This design was run with modified .lib files in place of the original ASAP7 PDK's. Gate delays, capacitances and power were changed (see the excerpt below), so these are not the results of the original ASAP7. The PDK's .lef, .gds and wire RC files are unchanged.

File: src/rtl/match_session_ctrl_if.sv
// Signal bundle between the session controller, the configuration logic,
// the pattern comparator and the timeout timer.
interface match_session_ctrl_if;
  logic       Config_Enable;
  logic       Pattern_Valid;
  logic       Pattern_Match;
  logic       Timer_TimeOut;
  logic       Timer_Load;
  logic       Timer_Enable;
  logic       Session_Active;
  logic       Match_Found;
  logic       Session_TimeOut;
  logic       Locked;
  logic [3:0] Attempts_Left;

  // Driver side: configuration, comparator and timer feeding the controller.
  modport master (
    output Config_Enable, Pattern_Valid, Pattern_Match, Timer_TimeOut,
    input  Timer_Load, Timer_Enable, Session_Active, Match_Found,
           Session_TimeOut, Locked, Attempts_Left
  );

  modport slave (
    input  Config_Enable, Pattern_Valid, Pattern_Match, Timer_TimeOut,
    output Timer_Load, Timer_Enable, Session_Active, Match_Found,
           Session_TimeOut, Locked, Attempts_Left
  );
endinterface

File: src/rtl/match_session_ctrl.sv
// Sequences one pattern-matching session around the shared timeout timer:
// arm on a Config_Enable rise, run until match/timeout/exhaustion/abort, lock out.
module match_session_ctrl #(
  parameter int MAX_ATTEMPTS   = 3,
  parameter int LOCKOUT_CYCLES = 8,
  parameter int LOCK_W         = 16
) (
  input  logic                 Clk,
  input  logic                 Rst,
  match_session_ctrl_if.slave  bus
);

  typedef enum logic [1:0] {
    IDLE    = 2'd0,
    ARM     = 2'd1,
    RUN     = 2'd2,
    LOCKOUT = 2'd3
  } state_t;

  localparam logic [3:0]        ATTEMPTS_INIT = 4'(MAX_ATTEMPTS);
  localparam logic [LOCK_W-1:0] LOCK_LAST     = LOCK_W'(LOCKOUT_CYCLES - 1);

  state_t            state_q, state_n;
  logic              cfg_q;
  logic [LOCK_W-1:0] lock_cnt_q, lock_cnt_n;
  logic [3:0]        left_q, left_n;
  logic              match_n, tout_n;
  logic              load_q, enable_q, active_q, match_q, tout_q, locked_q;
  logic              cfg_rise;

  assign cfg_rise = bus.Config_Enable && !cfg_q;

  // NOTE: every variable gets a default before the case, so no path can leave one unassigned and infer a latch.
  always_comb begin
    state_n    = state_q;
    left_n     = left_q;
    lock_cnt_n = lock_cnt_q;
    match_n    = 1'b0;
    tout_n     = 1'b0;
    unique case (state_q)
      IDLE: begin
        if (cfg_rise) begin
          state_n = ARM;
          left_n  = ATTEMPTS_INIT;
        end
      end
      ARM: state_n = bus.Config_Enable ? RUN : IDLE;
      RUN: begin
        // Abort beats match beats timeout beats mismatch.
        if (!bus.Config_Enable) begin
          state_n = IDLE;
        end else if (bus.Pattern_Valid && bus.Pattern_Match) begin
          state_n = IDLE;
          match_n = 1'b1;
        end else if (bus.Timer_TimeOut) begin
          state_n = LOCKOUT;
          tout_n  = 1'b1;
        end else if (bus.Pattern_Valid) begin
          if (left_q != 4'd0) left_n = left_q - 4'd1;
          if (left_q <= 4'd1) state_n = LOCKOUT;
        end
      end
      LOCKOUT: begin
        if (lock_cnt_q == LOCK_LAST) begin
          state_n    = IDLE;
          lock_cnt_n = '0;
        end else begin
          lock_cnt_n = lock_cnt_q + 1'b1;
        end
      end
      default: state_n = IDLE;
    endcase
  end

  // Outputs are registered from the next state, so they line up with the state they describe.
  // NOTE: non-blocking assignments so every register samples pre-edge values of the others.
  always_ff @(posedge Clk or negedge Rst) begin
    if (!Rst) begin
      state_q    <= IDLE;
      cfg_q      <= 1'b0;
      lock_cnt_q <= '0;
      left_q     <= ATTEMPTS_INIT;
      load_q     <= 1'b0;
      enable_q   <= 1'b0;
      active_q   <= 1'b0;
      match_q    <= 1'b0;
      tout_q     <= 1'b0;
      locked_q   <= 1'b0;
    end else begin
      state_q    <= state_n;
      cfg_q      <= bus.Config_Enable;
      lock_cnt_q <= lock_cnt_n;
      left_q     <= left_n;
      load_q     <= (state_n == ARM);
      enable_q   <= (state_n == RUN);
      active_q   <= (state_n == ARM) || (state_n == RUN);
      match_q    <= match_n;
      tout_q     <= tout_n;
      locked_q   <= (state_n == LOCKOUT);
    end
  end

  assign bus.Timer_Load      = load_q;
  assign bus.Timer_Enable    = enable_q;
  assign bus.Session_Active  = active_q;
  assign bus.Match_Found     = match_q;
  assign bus.Session_TimeOut = tout_q;
  assign bus.Locked          = locked_q;
  assign bus.Attempts_Left   = left_q;

endmodule

File: src/flat_wrapper.sv
// flat-port wrapper written by rule: the top's interface ports become plain ports
module match_session_ctrl_flat 
#(
  parameter int MAX_ATTEMPTS   = 3,
  parameter int LOCKOUT_CYCLES = 8,
  parameter int LOCK_W         = 16
)
  (Clk, Rst, bus_Config_Enable, bus_Pattern_Valid, bus_Pattern_Match, bus_Timer_TimeOut, bus_Timer_Load, bus_Timer_Enable, bus_Session_Active, bus_Match_Found, bus_Session_TimeOut, bus_Locked, bus_Attempts_Left);
  match_session_ctrl_if bus_i ();
  input  logic Clk;
  input  logic Rst;
  input wire logic [$bits(bus_i.Config_Enable)-1:0] bus_Config_Enable;
  input wire logic [$bits(bus_i.Pattern_Valid)-1:0] bus_Pattern_Valid;
  input wire logic [$bits(bus_i.Pattern_Match)-1:0] bus_Pattern_Match;
  input wire logic [$bits(bus_i.Timer_TimeOut)-1:0] bus_Timer_TimeOut;
  output wire logic [$bits(bus_i.Timer_Load)-1:0] bus_Timer_Load;
  output wire logic [$bits(bus_i.Timer_Enable)-1:0] bus_Timer_Enable;
  output wire logic [$bits(bus_i.Session_Active)-1:0] bus_Session_Active;
  output wire logic [$bits(bus_i.Match_Found)-1:0] bus_Match_Found;
  output wire logic [$bits(bus_i.Session_TimeOut)-1:0] bus_Session_TimeOut;
  output wire logic [$bits(bus_i.Locked)-1:0] bus_Locked;
  output wire logic [$bits(bus_i.Attempts_Left)-1:0] bus_Attempts_Left;
  assign bus_i.Config_Enable = bus_Config_Enable;
  assign bus_i.Pattern_Valid = bus_Pattern_Valid;
  assign bus_i.Pattern_Match = bus_Pattern_Match;
  assign bus_i.Timer_TimeOut = bus_Timer_TimeOut;
  assign bus_Timer_Load = bus_i.Timer_Load;
  assign bus_Timer_Enable = bus_i.Timer_Enable;
  assign bus_Session_Active = bus_i.Session_Active;
  assign bus_Match_Found = bus_i.Match_Found;
  assign bus_Session_TimeOut = bus_i.Session_TimeOut;
  assign bus_Locked = bus_i.Locked;
  assign bus_Attempts_Left = bus_i.Attempts_Left;
  match_session_ctrl #(.MAX_ATTEMPTS(MAX_ATTEMPTS), .LOCKOUT_CYCLES(LOCKOUT_CYCLES), .LOCK_W(LOCK_W)) u_core (.Clk(Clk), .Rst(Rst), .bus(bus_i));
endmodule
File: config.mk
export PLATFORM = asap7
export DESIGN_NAME = match_session_ctrl_flat
export DESIGN_NICKNAME = d
export VERILOG_FILES = /design/src/rtl/match_session_ctrl_if.sv /design/src/rtl/match_session_ctrl.sv /design/src/flat_wrapper.sv
export SDC_FILE = /design/constraint.sdc
export NUM_CORES = 1
export LEC_CHECK = 0
export BC_NLDM_LIB_FILES = /design/modified/asap7sc7p5t_AO_RVT_FF_nldm_211120.lib /design/modified/asap7sc7p5t_INVBUF_RVT_FF_nldm_220122.lib /design/modified/asap7sc7p5t_OA_RVT_FF_nldm_211120.lib /design/modified/asap7sc7p5t_SIMPLE_RVT_FF_nldm_211120.lib /design/modified/asap7sc7p5t_SEQ_RVT_FF_nldm_220123.lib
export BUFFER_PORTS_ARGS = -buffer_cell BUFx2_ASAP7_75t_R
export CAP_MARGIN = 20
export CORE_ASPECT_RATIO = 0.6
export CORE_MARGIN = 1.2
export CORE_UTILIZATION = 55
export CORNER = BC
export DETAILED_ROUTE_END_ITERATION = 16
export PLACE_DENSITY = 0.79
export SETUP_SLACK_MARGIN = 30.0
export SYNTH_ARGS = -nofsm -noshare
export SYNTH_HDL_FRONTEND = slang
export SYNTH_SLANG_ARGS = --single-unit
File: constraint.sdc
# times in ps, capacitances in fF
create_clock -name Clk -period 660 [get_ports Clk]
set_input_delay 33 -clock Clk [delete_from_list [all_inputs] [get_ports Clk]]
set_output_delay 33 -clock Clk [all_outputs]
set_load 3 [all_outputs]
File: asap7_excerpts/config.mk
# From asap7/config.mk (excerpt)
# A value set with ?= is a default, which the design's own settings replace.
export DONT_USE_CELLS          = *x1p*_ASAP7* *xp*_ASAP7*
export DONT_USE_CELLS          += SDF* ICG*
export MIN_ROUTING_LAYER       ?= M2
export MIN_CLK_ROUTING_LAYER   ?= M4
export MAX_ROUTING_LAYER       ?= M7
File: asap7_excerpts/tech.lef
# From asap7/lef/asap7_tech_1x_201209.lef (excerpt)
LAYER M1
  TYPE ROUTING ;
  DIRECTION VERTICAL ;
  PITCH 0.036 ;
  WIDTH 0.018 ;
END M1
LAYER M2
  TYPE ROUTING ;
  DIRECTION HORIZONTAL ;
  WIDTH 0.018 ;
  PITCH 0.045 0.036 ;
END M2
LAYER M3
  TYPE ROUTING ;
  DIRECTION VERTICAL ;
  PITCH 0.036 ;
  WIDTH 0.018 ;
END M3
LAYER M4
  TYPE ROUTING ;
  DIRECTION HORIZONTAL ;
  PITCH 0.048 ;
  WIDTH 0.024 ;
END M4
LAYER M5
  TYPE ROUTING ;
  DIRECTION VERTICAL ;
  PITCH 0.048 ;
  WIDTH 0.024 ;
END M5
LAYER M6
  TYPE ROUTING ;
  DIRECTION HORIZONTAL ;
  PITCH 0.064 ;
  WIDTH 0.032 ;
END M6
LAYER M7
  TYPE ROUTING ;
  DIRECTION VERTICAL ;
  PITCH 0.064 ;
  WIDTH 0.032 ;
  TYPE ROUTING ;
  DIRECTION VERTICAL ;
END M7
# From asap7/lef/asap7sc7p5t_28_R_1x_220121a.lef (excerpt)
SITE asap7sc7p5t
  CLASS CORE ;
  SIZE 0.054 BY 0.270 ;
END asap7sc7p5t
File: asap7_excerpts/setRC.tcl
# From asap7/setRC.tcl (excerpt)
# Resistance in kohm and capacitance in fF, per um of wire. Final timing uses extracted values instead.
set_layer_rc -layer M2 -resistance 4.62311E-02 -capacitance 1.84542E-01
set_layer_rc -layer M3 -resistance 3.63251E-02 -capacitance 1.53955E-01
set_layer_rc -layer M4 -resistance 2.03083E-02 -capacitance 1.89434E-01
set_layer_rc -layer M5 -resistance 1.93005E-02 -capacitance 1.71593E-01
set_layer_rc -layer M6 -resistance 1.18619E-02 -capacitance 1.76146E-01
set_layer_rc -layer M7 -resistance 1.25311E-02 -capacitance 1.47030E-01
set_wire_rc -signal -resistance 3.23151E-02 -capacitance 1.73323E-01
set_wire_rc -clock -resistance 5.13971E-02 -capacitance 1.44549E-01
File: asap7_excerpts/modified/cells.lib
/* modified .lib (not the original values) */
/* Excerpt of the modified library that the flow read. It holds, for a selection of cell families,
   the type with the most total area after synthesis of run 1. Some cells of the worst setup path
   after layout of run 1 are included. Some of that path's arcs have their delay table, with only
   the index points near the path's slews and loads. The other tables are samples, cut to their
   first index points. Units and nominal conditions, the same in each file, are given once. Other
   cells, attributes and tables are omitted. */
/* /design/modified/asap7sc7p5t_AO_RVT_FF_nldm_211120.lib (modified) */
library (asap7sc7p5t_AO_RVT_FF_nldm_211120) {
  delay_model : table_lookup;
  capacitive_load_unit (1,ff);
  leakage_power_unit : "1pW";
  time_unit : "1ps";
  voltage_unit : "1V";
  nom_voltage : 0.77;
  lu_table_template (delay_template_7x7_x1) {
    variable_1 : input_net_transition;
    variable_2 : total_output_net_capacitance;
  }
  cell (AO21x1_ASAP7_75t_R) {
    area : 0.08748;
    leakage_power () {
      value : 100.879;
    }
    pin (Y) {
      direction : output;
      function : "(A1 * A2) + (B)";
      timing () {
        related_pin : "A1";
        timing_sense : positive_unate;
        timing_type : combinational;
        cell_rise (delay_template_7x7_x1) {
          index_1 ("5, 10");
          index_2 ("0.72, 1.44");
          values ( \
            "13.2899, 15.7416", \
            "14.2362, 16.6919" \
          );
        }
      }
    }
    pin (A1) {
      direction : input;
      capacitance : 0.632408;
      rise_capacitance : 0.632408;
      fall_capacitance : 0.623829;
    }
    pin (A2) {
      direction : input;
      capacitance : 0.646856;
      rise_capacitance : 0.646856;
      fall_capacitance : 0.646681;
    }
    pin (B) {
      direction : input;
      capacitance : 0.647152;
      rise_capacitance : 0.639354;
      fall_capacitance : 0.647152;
    }
  }
}
/* /design/modified/asap7sc7p5t_INVBUF_RVT_FF_nldm_220122.lib (modified) */
library (asap7sc7p5t_INVBUF_RVT_FF_nldm_211120) {
  lu_table_template (delay_template_7x7_x1) {
    variable_1 : input_net_transition;
    variable_2 : total_output_net_capacitance;
  }
  cell (BUFx2_ASAP7_75t_R) {
    area : 0.0729;
    leakage_power () {
      value : 84.3692;
    }
    pin (Y) {
      direction : output;
      function : "A";
      timing () {
        related_pin : "A";
        timing_sense : positive_unate;
        timing_type : combinational;
        cell_rise (delay_template_7x7_x1) {
          index_1 ("5, 10");
          index_2 ("1.44, 2.88");
          values ( \
            "16.4262, 19.3866", \
            "18.4, 21.3528" \
          );
        }
      }
    }
    pin (A) {
      direction : input;
      capacitance : 0.536649;
      rise_capacitance : 0.536649;
      fall_capacitance : 0.536337;
    }
  }
  cell (INVx1_ASAP7_75t_R) {
    area : 0.04374;
    leakage_power () {
      value : 43.0534;
    }
    pin (Y) {
      direction : output;
      function : "!A";
      timing () {
        related_pin : "A";
        timing_sense : negative_unate;
        timing_type : combinational;
        cell_rise (delay_template_7x7_x1) {
          index_1 ("5, 10");
          index_2 ("0.72, 1.44");
          values ( \
            "5.5599, 7.67398", \
            "7.14212, 9.4742" \
          );
        }
      }
    }
    pin (A) {
      direction : input;
      capacitance : 0.55381;
      rise_capacitance : 0.553779;
      fall_capacitance : 0.55381;
    }
  }
}
/* /design/modified/asap7sc7p5t_OA_RVT_FF_nldm_211120.lib (modified) */
library (asap7sc7p5t_OA_RVT_FF_nldm_211120) {
  lu_table_template (delay_template_7x7_x1) {
    variable_1 : input_net_transition;
    variable_2 : total_output_net_capacitance;
  }
  cell (OA21x2_ASAP7_75t_R) {
    area : 0.10206;
    leakage_power () {
      value : 139.704;
    }
    pin (Y) {
      direction : output;
      function : "(A1 * B) + (A2 * B)";
      timing () {
        related_pin : "A1";
        timing_sense : positive_unate;
        timing_type : combinational;
        cell_rise (delay_template_7x7_x1) {
          index_1 ("5, 10");
          index_2 ("1.44, 2.88, 5.76");
          values ( \
            "21.6187, 25.1166, 31.1082", \
            "23.6388, 27.1375, 33.1244" \
          );
        }
      }
    }
    pin (A1) {
      direction : input;
      capacitance : 0.575072;
      rise_capacitance : 0.567412;
      fall_capacitance : 0.575072;
    }
    pin (A2) {
      direction : input;
      capacitance : 0.603096;
      rise_capacitance : 0.603096;
      fall_capacitance : 0.603032;
    }
    pin (B) {
      direction : input;
      capacitance : 0.591779;
      rise_capacitance : 0.591779;
      fall_capacitance : 0.585204;
    }
  }
}
/* /design/modified/asap7sc7p5t_SIMPLE_RVT_FF_nldm_211120.lib (modified) */
library (asap7sc7p5t_SIMPLE_RVT_FF_nldm_250407) {
  lu_table_template (delay_template_7x7) {
    variable_1 : input_net_transition;
    variable_2 : total_output_net_capacitance;
  }
  power_lut_template (power_template_7x7) {
    variable_1 : input_transition_time;
    variable_2 : total_output_net_capacitance;
  }
  cell (AND4x1_ASAP7_75t_R) {
    area : 0.10206;
    cell_leakage_power : 49.2877;
    leakage_power () {
      value : 49.2877;
    }
    pin (Y) {
      direction : output;
      function : "(A * B * C * D)";
      timing () {
        related_pin : "A";
        timing_sense : positive_unate;
        timing_type : combinational;
        cell_rise (delay_template_7x7) {
          index_1 ("5, 10, 20");
          index_2 ("0.72, 1.44, 2.88");
          values ( \
            "18.0826, 20.8236, 25.4248", \
            "19.1823, 21.9221, 26.5118", \
            "21.6439, 24.3713, 28.9472" \
          );
        }
      }
      internal_power () {
        related_pin : "D";
        rise_power (power_template_7x7) {
          index_1 ("5, 10");
          index_2 ("0.72, 1.44, 2.88");
          values ( \
            "0.189945, 0.193543, 0.199479", \
            "0.185063, 0.188592, 0.194289" \
          );
        }
      }
    }
    pin (A) {
      direction : input;
      capacitance : 0.749653;
      rise_capacitance : 0.748282;
      fall_capacitance : 0.749653;
    }
    pin (B) {
      direction : input;
      capacitance : 0.699799;
      rise_capacitance : 0.699799;
      fall_capacitance : 0.68778;
    }
    pin (C) {
      direction : input;
      capacitance : 0.697807;
      rise_capacitance : 0.697807;
      fall_capacitance : 0.68472;
    }
    pin (D) {
      direction : input;
      capacitance : 0.718264;
      rise_capacitance : 0.718264;
      fall_capacitance : 0.704347;
    }
  }
  cell (NAND2x1_ASAP7_75t_R) {
    area : 0.08748;
    cell_leakage_power : 51.8462;
    leakage_power () {
      value : 51.8462;
    }
    pin (Y) {
      direction : output;
      function : "(!A) + (!B)";
      timing () {
        related_pin : "A";
        timing_sense : negative_unate;
        timing_type : combinational;
        cell_rise (delay_template_7x7) {
          index_1 ("5, 10");
          index_2 ("0.72, 1.44, 2.88");
          values ( \
            "11.6324, 14.6358, 20.474", \
            "14.091, 17.1123, 22.9902" \
          );
        }
      }
    }
    pin (A) {
      direction : input;
      capacitance : 1.07898;
      rise_capacitance : 1.07898;
      fall_capacitance : 1.04531;
    }
    pin (B) {
      direction : input;
      capacitance : 1.08055;
      rise_capacitance : 1.07894;
      fall_capacitance : 1.08055;
    }
  }
  cell (NOR2x1_ASAP7_75t_R) {
    area : 0.08748;
    cell_leakage_power : 44.9554;
    leakage_power () {
      value : 44.9554;
    }
    pin (Y) {
      direction : output;
      function : "(!A * !B)";
      timing () {
        related_pin : "A";
        timing_sense : negative_unate;
        timing_type : combinational;
        cell_rise (delay_template_7x7) {
          index_1 ("5, 10");
          index_2 ("0.72, 1.44, 2.88");
          values ( \
            "12.6306, 16.1471, 23.025", \
            "14.8993, 18.5281, 25.4404" \
          );
        }
      }
    }
    pin (A) {
      direction : input;
      capacitance : 0.91513;
      rise_capacitance : 0.88431;
      fall_capacitance : 0.91513;
    }
    pin (B) {
      direction : input;
      capacitance : 0.92752;
      rise_capacitance : 0.92752;
      fall_capacitance : 0.925873;
    }
  }
  cell (OR3x1_ASAP7_75t_R) {
    area : 0.08748;
    cell_leakage_power : 52.4208;
    leakage_power () {
      value : 52.4208;
    }
    pin (Y) {
      direction : output;
      function : "(A) + (B) + (C)";
    }
    pin (A) {
      direction : input;
      capacitance : 0.607936;
      rise_capacitance : 0.607936;
      fall_capacitance : 0.606794;
    }
    pin (B) {
      direction : input;
      capacitance : 0.570264;
      rise_capacitance : 0.559358;
      fall_capacitance : 0.570264;
    }
    pin (C) {
      direction : input;
      capacitance : 0.601029;
      rise_capacitance : 0.588842;
      fall_capacitance : 0.601029;
    }
  }
  cell (OR5x1_ASAP7_75t_R) {
    area : 0.11664;
    pin (Y) {
      direction : output;
      function : "(A) + (B) + (C) + (D) + (E)";
      timing () {
        related_pin : "A";
        timing_sense : positive_unate;
        timing_type : combinational;
        cell_fall (delay_template_7x7) {
          index_1 ("20, 40, 80");
          index_2 ("2.88, 5.76, 11.52");
          values ( \
            "59.0076, 72.6942, 96.3904", \
            "67.174, 80.8529, 104.645", \
            "79.1595, 93.0796, 117.321" \
          );
        }
      }
      timing () {
        related_pin : "D";
        timing_sense : positive_unate;
        timing_type : combinational;
        cell_fall (delay_template_7x7) {
          index_1 ("40, 80");
          index_2 ("0.72, 1.44, 2.88");
          values ( \
            "58.5913, 63.752, 72.0745", \
            "64.7355, 70.0561, 78.6876" \
          );
        }
      }
      timing () {
        related_pin : "E";
        timing_sense : positive_unate;
        timing_type : combinational;
        cell_fall (delay_template_7x7) {
          index_1 ("40, 80, 160");
          index_2 ("5.76, 11.52");
          values ( \
            "85.3855, 109.119", \
            "90.8367, 114.859", \
            "98.6655, 123.063" \
          );
        }
      }
    }
    pin (A) {
      direction : input;
      capacitance : 0.527626;
      rise_capacitance : 0.527626;
      fall_capacitance : 0.525855;
    }
    pin (B) {
      direction : input;
      capacitance : 0.485905;
      rise_capacitance : 0.475308;
      fall_capacitance : 0.485905;
    }
    pin (C) {
      direction : input;
      capacitance : 0.484041;
      rise_capacitance : 0.47293;
      fall_capacitance : 0.484041;
    }
    pin (D) {
      direction : input;
      capacitance : 0.484418;
      rise_capacitance : 0.472445;
      fall_capacitance : 0.484418;
    }
    pin (E) {
      direction : input;
      capacitance : 0.522334;
      rise_capacitance : 0.509597;
      fall_capacitance : 0.522334;
    }
  }
  cell (TIEHIx1_ASAP7_75t_R) {
    area : 0.04374;
    cell_leakage_power : 0.735119;
    leakage_power () {
      value : 0.735119;
    }
    pin (H) {
      direction : output;
      function : "1";
    }
  }
  cell (XOR2x2_ASAP7_75t_R) {
    area : 0.16038;
    cell_leakage_power : 203.459;
    leakage_power () {
      value : 203.459;
    }
    pin (Y) {
      direction : output;
      function : "(A * !B) + (!A * B)";
      timing () {
        related_pin : "B";
        timing_sense : non_unate;
        timing_type : combinational;
        cell_rise (delay_template_7x7) {
          index_1 ("20, 40, 80");
          index_2 ("1.44, 2.88");
          values ( \
            "27.7853, 30.3562", \
            "32.1255, 34.6849", \
            "38.4524, 41.0153" \
          );
        }
      }
      internal_power () {
        related_pin : "B";
        rise_power (power_template_7x7) {
          index_1 ("5, 10, 20");
          index_2 ("1.44, 2.88");
          values ( \
            "0.682604, 0.689733", \
            "0.67614, 0.68471", \
            "0.67248, 0.680519" \
          );
        }
      }
    }
    pin (A) {
      direction : input;
      capacitance : 0.836494;
      rise_capacitance : 0.771724;
      fall_capacitance : 0.836494;
    }
    pin (B) {
      direction : input;
      capacitance : 0.908662;
      rise_capacitance : 0.908662;
      fall_capacitance : 0.903168;
    }
  }
}
/* /design/modified/asap7sc7p5t_SEQ_RVT_FF_nldm_220123.lib (modified) */
library (asap7sc7p5t_SEQ_RVT_FF_nldm_220123) {
  lu_table_template (delay_template_7x7) {
    variable_1 : input_net_transition;
    variable_2 : total_output_net_capacitance;
  }
  power_lut_template (passive_power_template_7x1) {
    variable_1 : input_transition_time;
  }
  cell (DFFASRHQNx1_ASAP7_75t_R) {
    area : 0.37908;
    leakage_power () {
      value : 266.939;
    }
    pin (QN) {
      direction : output;
      function : "IQN";
      timing () {
        related_pin : "CLK";
        timing_sense : non_unate;
        timing_type : rising_edge;
        cell_fall (delay_template_7x7) {
          index_1 ("20, 40");
          index_2 ("2.88, 5.76, 11.52, 23.04");
          values ( \
            "54.676, 64.9811, 81.6009, 111.244", \
            "59.1033, 69.4167, 86.0466, 115.726" \
          );
        }
      }
    }
    pin (CLK) {
      direction : input;
      capacitance : 0.508184;
      rise_capacitance : 0.508184;
      fall_capacitance : 0.507988;
      internal_power () {
        when : "(!D * !RESETN * !SETN * !QN)";
        rise_power (passive_power_template_7x1) {
          index_1 ("5, 10, 20");
          values ( \
            "0.257565, 0.253838, 0.250228" \
          );
        }
      }
    }
    pin (D) {
      direction : input;
      capacitance : 0.629663;
      rise_capacitance : 0.629663;
      fall_capacitance : 0.626716;
    }
    pin (RESETN) {
      direction : input;
      capacitance : 0.810938;
      rise_capacitance : 0.810938;
      fall_capacitance : 0.808306;
    }
    pin (SETN) {
      direction : input;
      capacitance : 1.1761;
      rise_capacitance : 1.17373;
      fall_capacitance : 1.1761;
    }
    ff (IQN,IQNN) {
      clear : "!SETN";
      clocked_on : "CLK";
      next_state : "!D";
      preset : "!RESETN";
    }
  }
}
Results with the modified .lib:
# The excerpt's cells in the synthesized netlist of run 1
[synth_cell_usage] cell="DFFASRHQNx1" count=29 total_area_um2=10.993
[synth_cell_usage] cell="XOR2x2" count=11 total_area_um2=1.764
[synth_cell_usage] cell="AND4x1" count=8 total_area_um2=0.816
[synth_cell_usage] cell="OR3x1" count=9 total_area_um2=0.787
[synth_cell_usage] cell="INVx1" count=14 total_area_um2=0.612
[synth_cell_usage] cell="NAND2x1" count=7 total_area_um2=0.612
[synth_cell_usage] cell="OR5x1" count=4 total_area_um2=0.467
[synth_cell_usage] cell="OA21x2" count=4 total_area_um2=0.408
[synth_cell_usage] cell="AO21x1" count=4 total_area_um2=0.350
[synth_cell_usage] cell="NOR2x1" count=2 total_area_um2=0.175
[synth_cell_usage] cell="BUFx2" count=2 total_area_um2=0.146
[synth_cell_usage] cell="TIEHIx1" count=1 total_area_um2=0.044
[synth_cell_usage] cell="types not in the excerpt (13)" count=35 total_area_um2=3.689
[synth_cell_usage] cell="all cells" count=130 total_area_um2=20.864

# Cell delays on the worst setup path of the routed design of run 1
# Loads are pin plus wire capacitance. Wire resistance can move a delay away from a plain table lookup.
[layout_path_start] path_kind="register to register" launch_clock_arrival_ps=45.7
[layout_arcs] cell="DFFASRHQNx1" arc="CLK to QN" edge_in_out="rise to fall" wire_delay_in_ps=0.0 input_slew_ps=24.4 load_cap_fF=9.76 cell_delay_ps=76.9 out_arrival_ps=122.6
[layout_arcs] cell="OR5x1" arc="A to Y" edge_in_out="fall to fall" wire_delay_in_ps=0.4 input_slew_ps=67.3 load_cap_fF=4.18 cell_delay_ps=81.4 out_arrival_ps=204.5
[layout_arcs] cell="OR5x1" arc="E to Y" edge_in_out="fall to fall" wire_delay_in_ps=0.3 input_slew_ps=49.6 load_cap_fF=6.80 cell_delay_ps=90.5 out_arrival_ps=295.2
[layout_arcs] cell="OR5x1" arc="D to Y" edge_in_out="fall to fall" wire_delay_in_ps=0.8 input_slew_ps=70.0 load_cap_fF=0.94 cell_delay_ps=64.8 out_arrival_ps=360.8
[layout_arcs] cell="XOR2x2" arc="B to Y" edge_in_out="fall to rise" wire_delay_in_ps=0.1 input_slew_ps=21.1 load_cap_fF=0.79 cell_delay_ps=26.8 out_arrival_ps=387.7
[layout_path_end] t_arrival_ps=387.8 required_ps=694.2 path_slack_ps=306.4

Results with the modified .lib:
==> qor.txt, run 1 <==
==========================================================================================
Status                                                                        finished, final reports clean
Most instantiated flip-flop cell in the synthesis netlist                      DFFASRHQNx1
Number of ports placed on the die boundary                                              16
R2r worst-path depth                                                                     4
DRC viols                                                                                0
Global-route wire length before repair                                              588 um
Critical path arrival                                                               388 ps
Min Hold Slack                                                                     3.00 ps
Max cap viols                                                                            0
Number of unique standard cell types used by synthesis                                  25
Biggest cell delay along the critical path                                           91 ps
Drt initial violations                                                                   5
Type of destination of the critical path                                          register
Clock latency on the worst-skew pair                                                 47 ps
Vias per cell                                                                         6.45
Quantity of I/O buffers inserted on ports                                               15
Power share of the sequential group                                                  43.0%
TritonCTS clock tree                                                                  done
Start point of the worst hold path                                            bus_Timer_TimeOut
Worst hold path stage count                                                              2
Number of buffers added by the clock tree synthesis step                                 5
PnR worst setup slack                                                               306 ps
Post-synth top area cell                                                       DFFASRHQNx1
Number of standard cells in the layout, taps in and fillers out                        214
Cells along the critical path                                                 OR5x1 > OR5x1 > OR5x1 > XOR2x2
Detail Placement HPWL                                                               254 um
Number of fill cells                                                                   199
Number of max-slew violations in the final report                                        0
Area inside the core boundary                                                     36.2 um2
Die Span Y                                                                         7.17 um
Global placement routability congestion                                              0.533
Cell with the largest stage delay on the worst path                                  OR5x1
Die W                                                                              10.4 um
Static Leakage                                                                     12.5 nW
Switching share of power                                                             46.9%
Crit path max fanout                                                                    12
Number of endpoints with negative hold slack in the final report                         0
Via count of the first global-routing pass                                            1304
Sequential area share after synthesis                                                52.7%
Largest voltage drop on the vdd net                                                1.55 mV
Max Root-Sink Buffers                                                                    2
Total M3 wirelength after detailed routing                                          147 um
Number of sinks on the clock net                                                        29
Launch point of the worst reg-to-reg path                                     u_core.state_q[0]
Root buf cell                                                                        BUFx2
Setup tns final                                                                       0 ps
Mean area per synthesized cell                                                   0.160 um2
First-pass iteration count of the detailed router                                        3
Syn Std Cell Area                                                                 20.9 um2
M4 wirelength from detailed routing                                                  37 um
Clock period minus worst slack                                                      354 ps
Power density cells                                                            5290 nW/um2
Max H-tree Level                                                                         2
Remaining Overflow, GRT                                                                  0
M2 wire length                                                                      141 um
Antenna cell count                                                                       0
Via total after detailed routing                                                      1380
Combinational Power Share                                                            32.3%
Async set or reset register ratio after synthesis                                     100%
Endpoint required time on the critical path                                         694 ps
Internal power summed over all cells                                           0.0000694 W
Post-placement cell count                                                              203
Critical Path Source                                                          u_core.state_q[0]
Area fraction of the dominant cell type after synthesis                              52.7%
Flop and latch count out of synthesis                                                   29
Post-detailed-route count of antenna-violating nets                                      0
Launching element type of the critical path                                       register
Final core area utilization                                                          68.2%
Kind of critical path                                                         register to register
Tightest Hold Check Type                                                      input pin to register
Worst-Margin Slew                                                                   120 ps
Commonest cells after routing, fill and taps aside                            DFFASRHQNx1 (29), TIEHIx1 (29), BUFx2 (23)
Largest net degree at the start of global routing                                       30
Unrepaired setup endpoints after global routing                                      false
Area of the die                                                                   74.2 um2
Routed WL                                                                           339 um
Library cell appearing most often on the critical path                               OR5x1
Average detailed-routed wire length per instance                                   1.58 um
Clock Power Share                                                                    24.7%
Final Cycle Share                                                                    53.6%
Standard-cell rows                                                                      17
Rel. slew slack                                                                      62.4%
YS warnings                                                                              1
Main area contributors after synthesis                                        DFFASRHQNx1 (53%), XOR2x2 (8.5%), AND4x1 (3.9%)
Clock skew after layout                                                            3.92 ps
All-Layer GR Usage                                                                   6.24%
Nets                                                                                   185
Layout overhead on the synthesized area                                              18.3%
Worst setup timing slack at the placement stage                                     311 ps
Final setup viols                                                                        0
Effective utilization at floorplan                                                   57.7%
Fraction of final layout cells sized beyond drive strength 1                         32.8%
Maximum frequency from static timing analysis                                     2830 MHz
Switching component of the power                                               0.0000612 W
Number of instances in the synthesized netlist                                         130
Clock edge transition at the registers on the reported setup and hold paths          25 ps
==========================================================================================
## logic make-up (layout without fill, tap and decap cells)
logic type	count (synthesis)	in the layout	share of synthesized area (%)
AOI/OAI and AO/OA	17	17	8.67
xor gates and xnor gates	12	12	9.22
buffers and inverters	18	40	4.75
DFF	29	29	52.7
other	1	29	0.210
and+or+nand+nor	53	53	24.5
## stage by stage
step / power (W) / instance area, um2
CTS: 0.000131 / 24.6
floorplan: 0.0000918 / 22.1
detailed placement: 0.0000987 / 23.8
global route: 0.000137 / 24.7
global placement: 0.0000981 / 23.8
finish: 0.000131 / 24.7
## cells in the mapped netlist (4+ instances only)
cell / count
AND2x2: 9
AND4x1: 8
AO21x1: 4
DFFASRHQNx1: 29
INVx1: 14
NAND2x1: 7
OA21x2: 4
OR2x2: 5
OR3x1: 9
OR4x1: 4
OR5x1: 4
XOR2x2: 11
## power by group through the flow
stage               sequential, W   clock, W  combinational [W]
global route            0.0000571  0.0000354          0.0000448
floorplan               0.0000510          0          0.0000408
global placement        0.0000569          0          0.0000413
detailed placement      0.0000572          0          0.0000415
finish                  0.0000561  0.0000323          0.0000422
CTS                     0.0000560  0.0000328          0.0000421
## worst paths after layout
kind | slack (ps) | end
max | 306 | u_core.lock_cnt_q[15]
min | 3 | u_core.bus.Session_TimeOut
max reg2reg | 306 | u_core.lock_cnt_q[15]
min reg2reg | 49 | u_core.bus.Attempts_Left[3]
max in group asynchronous | 602 | u_core.bus.Attempts_Left[0]
min in group asynchronous | 5 | u_core.bus.Timer_Load
## flip-flops by register name, indices dropped and copies added, names as in the netlist
signal                      count
u_core.lock_cnt_q              16
u_core.bus.Attempts_Left        4
u_core.state_q                  2
u_core.bus.Locked               1
u_core.bus.Match_Found          1
u_core.bus.Session_Active       1
u_core.bus.Session_TimeOut      1
u_core.bus.Timer_Enable         1
u_core.bus.Timer_Load           1
u_core.cfg_q                    1
## worst max-delay path, delay by kind of cell, from the launching register on
kind          cells  cell delay, ps
simple gates      3             237
flops             1              77
xor+xnor          1              27
## cell type report
type	count	area, um2	area share (%)
clock buffer	7	0.598	2.42
inverter	14	0.612	2.48
sequential	29	11.0	44.5
tie	29	1.27	5.14
multi-input combinational	82	8.84	35.8
timing repair buffer	18	1.31	5.32
tap	34	0.991	4.02
clock inverter	1	0.0729	0.295
## timing repair
item,in CTS,in global routing
setup buffers,0,0
hold endpoints to repair,2,1
gates resized for setup,0,0
hold buffers,2,1
## layer usage
layer	track usage [%]	share of wire [%]
M2	15.6	42
M7	0	0
M6	0	0
M3	10.3	43
M5	2.60	3.8
M4	2.41	11
(Power assumes the default switching activity.)
==> run 2, diff against run 1 <==
==> constraint.sdc (replaced) <==
# times in ps, capacitances in fF
create_clock -name Clk -period 340 [get_ports Clk]
set_input_delay 17 -clock Clk [delete_from_list [all_inputs] [get_ports Clk]]
set_output_delay 17 -clock Clk [all_outputs]
set_load 3 [all_outputs]
Results with the modified .lib:
==> run 2 against run 1 <==
Net effect: non-clock buffer count rose by 7; sequential cell count did not move; clock power rose by 76%; hold slack improved by 0.20 ps; die area did not move; final area rose by 1.8%; sequential power rose by 74%; worst setup slack got worse by 270 ps; via count rose by 2.5%; sequential share of layout area fell by 0.80 points; largest power group is now combinational logic; highest routed layer unchanged.
==> qor.txt, run 2 (synthesis results as in run 1) <==
==========================================================================================
Final setup viols                                                                        0
Fraction of final layout cells sized beyond drive strength 1                         35.5%
Power share of the sequential group                                                  38.8%
Clock latency on the worst-skew pair                                                 45 ps
Library cell appearing most often on the critical path                               OR5x1
Nets                                                                                   192
Type of destination of the critical path                                          register
Standard-cell rows                                                                      17
Quantity of I/O buffers inserted on ports                                               15
Average detailed-routed wire length per instance                                   1.60 um
Die Span Y                                                                         7.17 um
Max Root-Sink Buffers                                                                    2
First-pass iteration count of the detailed router                                        2
Clock skew after layout                                                            3.55 ps
Min Hold Slack                                                                     3.19 ps
Crit Reg-Reg Endpoint                                                         u_core.lock_cnt_q[15]
Cell with the largest stage delay on the worst path                                  OR5x2
Setup tns final                                                                       0 ps
Global placement routability congestion                                              0.520
Worst Hold Path EP                                                            u_core.bus.Match_Found
Launch point of the worst reg-to-reg path                                     u_core.lock_cnt_q[1]
R2r worst-path depth                                                                     4
Launching element type of the critical path                                       register
Max cap viols                                                                            0
PnR worst setup slack                                                              37.3 ps
Clock Power Share                                                                    22.4%
Worst hold path stage count                                                              3
Start point of the worst hold path                                            bus_Pattern_Valid
Critical path arrival                                                               335 ps
Worst reg-to-reg setup slack                                                         37 ps
Post-detailed-route count of antenna-violating nets                                      0
Largest net degree at the start of global routing                                       30
Static Leakage                                                                     13.0 nW
Largest voltage drop on the vdd net                                                3.30 mV
Number of max-slew violations in the final report                                        0
Unrepaired setup endpoints after global routing                                      false
Number of sinks on the clock net                                                        29
Crit path max fanout                                                                     8
Commonest cells after routing, fill and taps aside                            DFFASRHQNx1 (29), TIEHIx1 (29), BUFx2 (28)
Vias per cell                                                                         6.43
Remaining Overflow, GRT                                                                  0
Combinational Power Share                                                            38.8%
All-Layer GR Usage                                                                   6.15%
TritonCTS clock tree                                                                  done
Final Cycle Share                                                                    89.0%
Switching component of the power                                                0.000118 W
Layout overhead on the synthesized area                                              20.5%
Root buf cell                                                                        BUFx2
Max H-tree Level                                                                         2
DRC viols                                                                                0
Area of the die                                                                   74.2 um2
Die W                                                                              10.4 um
Number of flip-flops under the largest register name                                    16
Top reg by flops                                                              u_core.lock_cnt_q
Number of endpoints with negative hold slack in the final report                         0
Number of ports placed on the die boundary                                              16
Biggest cell delay along the critical path                                           84 ps
Clock period minus worst slack                                                      303 ps
Routed WL                                                                           352 um
Effective utilization at floorplan                                                   57.7%
Clock edge transition at the registers on the reported setup and hold paths          24 ps
Cells along the critical path                                                 OR5x1 > OR5x2 > OR5x1 > XOR2x2
Switching share of power                                                             46.6%
Worst setup timing slack at the placement stage                                    36.8 ps
Via total after detailed routing                                                      1414
Maximum frequency from static timing analysis                                     3300 MHz
Status                                                                        finished, final reports clean
Drt initial violations                                                                  43
Rel. slew slack                                                                      61.0%
Detail Placement HPWL                                                               263 um
Internal power summed over all cells                                            0.000135 W
Kind of critical path                                                         register to register
Number of buffers added by the clock tree synthesis step                                 5
Via count of the first global-routing pass                                            1257
Endpoint required time on the critical path                                         372 ps
Power density cells                                                           10000 nW/um2
Worst-Margin Slew                                                                   125 ps
Area inside the core boundary                                                     36.2 um2
Post-CTS setup repair buffer count                                                       0
Global-route wire length before repair                                              584 um
Tightest Hold Check Type                                                      input pin to register
Antenna cell count                                                                       0
==========================================================================================
[run 2: cell count changes in the layout (fill, tap and decap cells not counted)]
cell    previous run  this run
INVx3              1         0
OR5x1              4         3
OR5x2              0         1
BUFx2             23        28
BUFx3              0         3
BUFx4f             2         1
[run 2: metal layers]
metal	GRT usage (%)	wire, um	vias up
M5	1.71	11	0
M1	-	-	524
M2	15.4	150	807
M4	2.31	28	14
M6	0	0	0
M3	10.8	162	69
M7	0	0	-
[run 2: worst max path at each step]
stage	startpoint	end	slack [ps]	depth (start not counted)
finish	u_core.lock_cnt_q[1]	u_core.lock_cnt_q[15]	37	4
global placement	u_core.lock_cnt_q[1]	u_core.lock_cnt_q[15]	42	4
detailed placement	u_core.lock_cnt_q[1]	u_core.lock_cnt_q[15]	37	4
global route	u_core.lock_cnt_q[1]	u_core.lock_cnt_q[15]	30	4
CTS	u_core.lock_cnt_q[1]	u_core.lock_cnt_q[15]	33	4
floorplan	u_core.state_q[1]	u_core.lock_cnt_q[15]	35	6
[run 2: critical path: cells and delay by family, from the launching register on]
kind                      cells  cell delay [ps]
xor gates and xnor gates      1               27
DFF                           1               56
and+or+nand+nor               3              206
[run 2: timing repair]
item / in CTS / in global routing
hold buffers: 7 / 0
setup endpoints to repair: 0 / 1
hold endpoints to repair: 31 / 0
resized for setup: 0 / 1
[run 2: cell type report]
class,count,area (um2)
Tap cell,34,0.991
Fill cell,200,11.1
Sequential cell,29,11.0
Clock buffer,7,0.554
Tie cell,29,1.27
Multi-Input combinational cell,82,8.85
Timing Repair Buffer,25,1.87
Inverter,14,0.612
[run 2: per-stage QoR]
stage	util, %	std cells	instance area (um2)	total power, W
finish	69.5	220	25.1	0.000252
global route	69.5	220	25.1	0.000264
CTS	69.4	220	25.1	0.000252
detailed placement	66.5	206	24.1	0.000196
floorplan	-	158	22.1	0.000178
global placement	66.5	206	24.1	0.000194
[run 2: power groups by stage]
stage	clock [W]	combinational, W	sequential [W]
5_1_grt	0.0000619	0.000103	0.0000991
6_report	0.0000567	0.0000979	0.0000978
4_1_cts	0.0000571	0.0000973	0.0000978
2_1_floorplan	0	0.0000792	0.0000990
3_5_place_dp	0	0.0000958	0.000100
3_3_place_gp	0	0.0000946	0.0000995
